--- config.mk ---
export PLATFORM = asap7
export DESIGN_NAME = fsm_test_sim
export DESIGN_NICKNAME = d
export VERILOG_FILES = /design/src/rtl/fsm_test_sim.sv
export SDC_FILE = /design/constraint.sdc
export NUM_CORES = 1
export LEC_CHECK = 0
export ABC_AREA = 1
export ABC_CLOCK_PERIOD_IN_PS = 330
export BUFFER_PORTS_ARGS = -buffer_cell BUFx4_ASAP7_75t_R
export CORE_UTILIZATION = 54
export CORNER = TC
export DETAILED_ROUTE_END_ITERATION = 7
export PLACE_DENSITY = 0.86
export SYNTH_ARGS = -nofsm -noshare
export SYNTH_HDL_FRONTEND = slang
export SYNTH_SLANG_ARGS = --single-unit
--- constraint.sdc ---
# times in ps, capacitances in fF
create_clock -name CLK -period 330 [get_ports CLK]
set_clock_uncertainty 15 [all_clocks]
set_input_delay 16.5 -clock CLK [delete_from_list [all_inputs] [get_ports CLK]]
set_output_delay 16.5 -clock CLK [all_outputs]
set_load 0.5 [all_outputs]
--- src/rtl/fsm_test_sim.sv ---
// Auto-load sequencer for the DCFEB parameter PROM: issues load-address,
// read-array command and read-N to the BPI engine, then waits for done or timeout.
module fsm_test_sim #(
  parameter logic [22:0] AL_BASE_ADDR = 23'h7E0000,
  parameter logic [5:0]  AL_NWORDS    = 6'd36,
  parameter logic [15:0] RD_ARRAY_CMD = 16'h00FF,
  parameter logic [15:0] TIMEOUT      = 16'd1024
) (
  input  logic        CLK,
  input  logic        RST,
  input  logic        AL_START,
  input  logic        AL_DONE,
  output logic [22:0] AL_ADDR,
  output logic [15:0] AL_CMD_DATA_OUT,
  output logic [1:0]  AL_OP,
  output logic        AL_EXECUTE,
  output logic        AUTO_LOAD_ENA,
  output logic        CLR_AL_DONE,
  output logic [5:0]  AL_CNT,
  output logic [2:0]  AL_STATUS
);

  typedef enum logic [3:0] {
    S_IDLE, S_CLR, S_LDA, S_G1, S_CMD, S_G2, S_RDN, S_WAIT, S_FIN
  } state_t;

  state_t      state_reg, state_next;
  logic        start_q;
  logic [15:0] timer_reg;
  logic [2:0]  status_reg, status_next;
  logic        trigger;
  logic        timed_out;

  assign trigger   = AL_START & ~start_q;
  assign timed_out = (timer_reg == (TIMEOUT - 16'd1));
  assign AL_STATUS = status_reg;

  always_ff @(posedge CLK or negedge RST) begin
    if (!RST) begin
      state_reg  <= S_IDLE;
      start_q    <= 1'b0;
      timer_reg  <= 16'd0;
      status_reg <= 3'b000;
    end else begin
      state_reg  <= state_next;
      start_q    <= AL_START;
      status_reg <= status_next;
      // Timer restarts as RDN hands over to WAIT, so WAIT's first cycle sees 0.
      if (state_reg == S_RDN)
        timer_reg <= 16'd0;
      else if (state_reg == S_WAIT)
        timer_reg <= timer_reg + 16'd1;
    end
  end

  always_comb begin
    state_next      = state_reg;
    status_next     = status_reg;
    AL_ADDR         = 23'd0;
    AL_CMD_DATA_OUT = 16'd0;
    AL_OP           = 2'b00;
    AL_EXECUTE      = 1'b0;
    AUTO_LOAD_ENA   = 1'b0;
    CLR_AL_DONE     = 1'b0;
    AL_CNT          = 6'd0;
    case (state_reg)
      S_IDLE: begin
        if (trigger) begin
          state_next  = S_CLR;
          status_next = 3'b001;
        end
      end
      S_CLR: begin
        CLR_AL_DONE   = 1'b1;
        AUTO_LOAD_ENA = 1'b1;
        state_next    = S_LDA;
      end
      S_LDA: begin
        AUTO_LOAD_ENA = 1'b1;
        AL_OP         = 2'b01;
        AL_ADDR       = AL_BASE_ADDR;
        AL_EXECUTE    = 1'b1;
        state_next    = S_G1;
      end
      S_G1: begin
        AUTO_LOAD_ENA = 1'b1;
        state_next    = S_CMD;
      end
      S_CMD: begin
        AUTO_LOAD_ENA   = 1'b1;
        AL_OP           = 2'b10;
        AL_CMD_DATA_OUT = RD_ARRAY_CMD;
        AL_EXECUTE      = 1'b1;
        state_next      = S_G2;
      end
      S_G2: begin
        AUTO_LOAD_ENA = 1'b1;
        state_next    = S_RDN;
      end
      S_RDN: begin
        AUTO_LOAD_ENA = 1'b1;
        AL_OP         = 2'b11;
        AL_CNT        = AL_NWORDS - 6'd1;
        AL_EXECUTE    = 1'b1;
        state_next    = S_WAIT;
      end
      S_WAIT: begin
        AUTO_LOAD_ENA = 1'b1;
        // Done is checked first so it wins over a coincident timeout.
        if (AL_DONE) begin
          state_next  = S_FIN;
          status_next = 3'b010;
        end else if (timed_out) begin
          state_next  = S_FIN;
          status_next = 3'b100;
        end
      end
      S_FIN: begin
        state_next = S_IDLE;
      end
      default: begin
        state_next = S_IDLE;
      end
    endcase
  end

endmodule

Word level (Yosys, flattened, before mapping)
Cells that the tools add are included.
Widths: inputs -> output; s select.

operators by class
  $add $sub $neg = 1
  equality and inequality tests = 10
  muxes and demuxes = 17
  bitwise logic cells = 2
  reductions and logical operators = 7

operators by type and width
  operator               count
  $mux 16                2
  $pmux 4 s8             1
  $mux 23                1
  $add 16x1->16 const B  1
  $eq 16x10->1 const B   1
  $eq 4x3->1 const B     4
  $mux 4                 3
  $mux 3                 3
  $eq 4x2->1 const B     2
  $mux 8                 1
  $reduce_or 7->1        1
  $mux 6                 1
  $pmux 2 s3             1
  $pmux 3 s2             1
  $eq 4x1->1 const B     1
  $logic_not 4->1        1
  $reduce_bool 2->1      2
  $mux 1                 3
  $ne 3x3->1 const B     1
  $reduce_and 3->1       1
  $reduce_or 3->1        1
  $ne 2x2->1 const B     1
  $reduce_and 2->1       1
  $and 1x1->1            1
  $not 1->1              1

storage, ports and cells
  bits in registers = 24
  bits of input ports = 4
  word-level logic and storage cells = 41

Longest topological paths before layout
  depth after elaboration = 4
  mapped depth = 9

Worst setup path before layout
Ideal clock, no wire load.

  path type = register -> register
  start = register state_reg[3]
  end = register timer_reg[14]
  library setup time = 25.3 ps
  arrival time = 216.3 ps
  required time = 289.7 ps
  slack = 73.3 ps
  cell stages (with the launch flop) = 7
  clock period less this slack = 256.7 ps
  path through = DFFASRHQNx1 > INVx3 > NOR2x2 > NAND2x2 > NOR2x2 > AO21x1 > AOI21x1

on the way
  word-level cells in the longest chain between the ends = 2
  elaborated cells on any way between the ends = 4
  classes of those cells = eq/ne (2); mux (1); reduce/logical (1)

RTL lines
  what                                                 line    source
  start: declaration                                   27      state_t state_reg, state_next;
  start signal: assignment                             45      state_reg <= state_next;
  $eq 4x3->1 (on tied branches)                        49, 51
  $mux 16 / $reduce_bool 2->1 (equally long branches)  n/a
  end signal: assignment                               52      timer_reg <= timer_reg + 16'd1;
  end: declaration                                     29      logic [15:0] timer_reg;

Several ways; a longest one is shown, not always the timed one.
A chain may end at the register's enable or synchronous reset.

Worst setup path after layout
  start = register state_reg[3]
  end = output port AL_ADDR[22]

on the way
  word-level cells in the longest chain between the ends = 2

RTL lines
  what              line  source
  $eq 4x2->1        66    case (state_reg)
  $mux 23           66
  end: declaration  13    output logic [22:0] AL_ADDR,

No other way between the ends.

==> results.txt <==
----------------------------------------------------
[Outcome]
  Result of the run ... complete, no violations

[Timing]
  Number of max-slew violations in the final report ... 0
  Share of the clock period used by the worst path ... 94.4%
  Hold violation count in the final report ... 0
  Count of endpoints failing setup in the final report ... 0
  Minimum period implied by the final worst setup slack ... 311 ps
  Setup repair after global routing missed its margin ... false
  Slew margin rel. ... 66.7%
  Max Clk Rate ... 3.21 GHz
  Final setup TNS ... 0 ps
  Worst slew pin tran ... 107 ps

[Drt]
  Post-detailed-route wirelength per cell ... 1.54 µm
  Number of violations reported at the end of detailed-routing iteration 0 ... 12
  Number of design rule violations left after detail routing ... 0
  Number of detailed-route iterations in the first pass ... 4
  Vias per Instance ... 5.79
  Total Routed Length ... 478 µm
  Residual antenna-violating net count after detailed routing ... 0
  Via count ... 1,802

[Place]
  Placement Cell Area ... 29.5 µm²
  Placed Cells ... 292
  HPWL Detailed ... 384 µm
  Port Buffer Count ... 28
  Routability Congestion ... 0.526

[Final layout]
  Final antenna diode count ... 0
  Final standard cell utilization of the core ... 66.5%
  Post-layout net count ... 266
  Non-Filler Cell Area, Final ... 31.0 µm²
  Largest register FFs ... 16
  Share of post-route cells with drive strength above 1 ... 31.0%
  Non-filler cells, final ... 311
  Layout area overhead ... 18.0%

[Clocking]
  Number of clock buffers inserted by TritonCTS ... 3
  Clk buf depth ... 2
  Clock Sinks ... 24
  CTS tree ... built
  Root Driver ... BUFx2
  Clock latency on the worst-skew pair ... 49 ps
  Clock H-tree levels ... 1
  Clock slew at reported path FFs ... 41 ps
  Post-cts resize count ... 0

[Flow run]
  Number of max-cap violations ... 0

[Die]
  Die outline height ... 8.98 µm
  Overall die area ... 80.6 µm²
  Ports ... 57
  Initial core utilization ... 56.3%
  Cell row count ... 25
  Area of the core ... 46.7 µm²
  Die outline width ... 8.98 µm

[Synth]
  Seq cells post-synth ... 24
  Cell count after synthesis ... 208
  Combined area of all synthesized cells ... 26.3 µm²
  Largest cells by area after synthesis ... DFFASRHQNx1 (35%), BUFx2 (12%), NOR2x1 (4.7%), AOI21x1 (4.4%), INVx1 (4.3%)
  Synthesized area per cell ... 0.126 µm²
  Count of synthesis-stage warnings from yosys ... 1
  Yosys top cell by area ... DFFASRHQNx1
  Top-area cell type share of the netlist area ... 34.6%
  Count of different cell masters after synthesis ... 32
  Sequential fraction of the synthesis area ... 34.6%

[Global routing]
  Total global routing track utilization ... 7.52%
  Wire length of the first global-routing pass ... 759 µm
  Residual overflow from global routing ... 0
  Largest net degree at the start of global routing ... 25
  Vias in the first global route ... 1,686

[Worst setup path]
  Critical Path Sink Type ... output pin
  Critical Path Fanout Max ... 6
  Type of the setup path with the least slack ... register to output pin
  Required time of the worst setup path ... 299 ps
  Arrival time worst endpoint ... 280 ps
  Element type at the critical path start ... register

[Min path]
  Hold WC Path Type ... input port to register

[Power]
  Leak ... 21.9 nW
  Power density over the cells ... 12,800 nW/µm²
  Overall Power ... 396 µW
  IR drop worst, VDD ... 3.30 mV

----------------------------------------------------
cell usage in the layout, fill, tap and decap left out, types with 3 or more instances in the layout:
master and count:
TIEHIx1 24, NOR2x1 14, TIELOx1 28, OAI21x1 8, AOI21x1 10, NOR3x1 7, DFFASRHQNx1 24, NAND2x1 9
OA21x2 4, INVx1 26, NOR2x2 7, BUFx3 7, BUFx4 28, NAND3x1 6, BUFx2 12, AO21x1 5
AND2x2 7, NAND2x2 6, AND3x2 3, AND3x1 8
cells in the mapped netlist:
master,instances
NOR2x2,7
OR3x1,1
OAI21x1,8
AOI211x1,2
TIEHIx1,1
TIELOx1,1
XOR2x2,1
NAND2x1,9
NAND2x2,6
OR5x1,1
AOI21x1,10
OR4x1,1
INVx2,1
OAI22x1,1
AND4x1,1
DFFASRHQNx1,24
AO32x1,2
AO21x1,5
NOR2x1,14
INVx1,26
BUFx2,43
BUFx6f,2
OA21x2,4
AND3x1,8
NAND3x1,6
OA211x2,1
INVx4,2
AND3x2,3
INVx3,1
NOR3x1,7
AND2x2,7
AO22x1,2
stage by stage:
stage / worst slack [ps] / hold WS, ps
finish: 18.6 / 3.11
global route: 9.03 / 0.137
CTS: 8.91 / 2.17
detailed placement: 36.1 / 14.2
global placement: 40.4 / 14.1
floorplan: 73.3 / -19.7
area by class of cell:
type | count | area, µm²
multi-input cells | 107 | 12.2
inverters | 30 | 1.44
tie cells | 52 | 2.27
flip-flops and latches | 24 | 9.10
clock buffers | 4 | 0.394
fillers | 242 | 15.6
repair buffers | 44 | 4.13
well taps | 50 | 1.46
per-layer routing:
metal	wire, µm	track usage, %
M2	151	14.9
M3	235	15.4
M4	55	2.62
M5	35	3.85
M6	0	0
M7	0	0
path summary, 6_finish.rpt:
check                      slack, ps         start            end  cells past startpoint
hold reg to reg                   40  AL_STATUS[2]   AL_STATUS[2]                      1
hold / removal                     3       AL_DONE   state_reg[3]                      4
max in group asynchronous        258           RST   timer_reg[1]                      4
setup reg to reg                  33  state_reg[3]  timer_reg[11]                      8
min in group asynchronous         11           RST   AL_STATUS[2]                      4
setup / recovery                  19  state_reg[3]    AL_ADDR[22]                      5
power breakdown:
group          total, mW  switching, mW  internal (mW)
Clock             0.0454         0.0258         0.0196
Sequential         0.112         0.0234         0.0883
Combinational      0.239          0.115          0.124
critical path, stage by stage, from the launching register on:
cell	delay (ps)
DFFASRHQNx1	88
BUFx3	31
NAND2x1	23
NOR2x1	26
AND2x2	33
BUFx4	28
cell families (layout without fill, tap and decap cells):
| group | after synthesis | after routing | share of synthesized area, % |
|---|---|---|---|
| buffers and inverters | 75 | 78 | 18.5 |
| AND/OR/NAND/NOR | 71 | 71 | 30.5 |
| AO/OA/AOI/OAI | 35 | 35 | 15.4 |
| flip-flops | 24 | 24 | 34.6 |
| other | 2 | 52 | 0.333 |
| XOR/XNOR | 1 | 1 | 0.610 |
timing repair:
action	in CTS	in global routing
gates cloned	0	0
endpoints found under the setup margin	3	3
pin swaps	0	1
hold buffers	8	1
hold endpoints to repair	32	1
setup buffers	1	5
(Power assumes the default switching activity.)
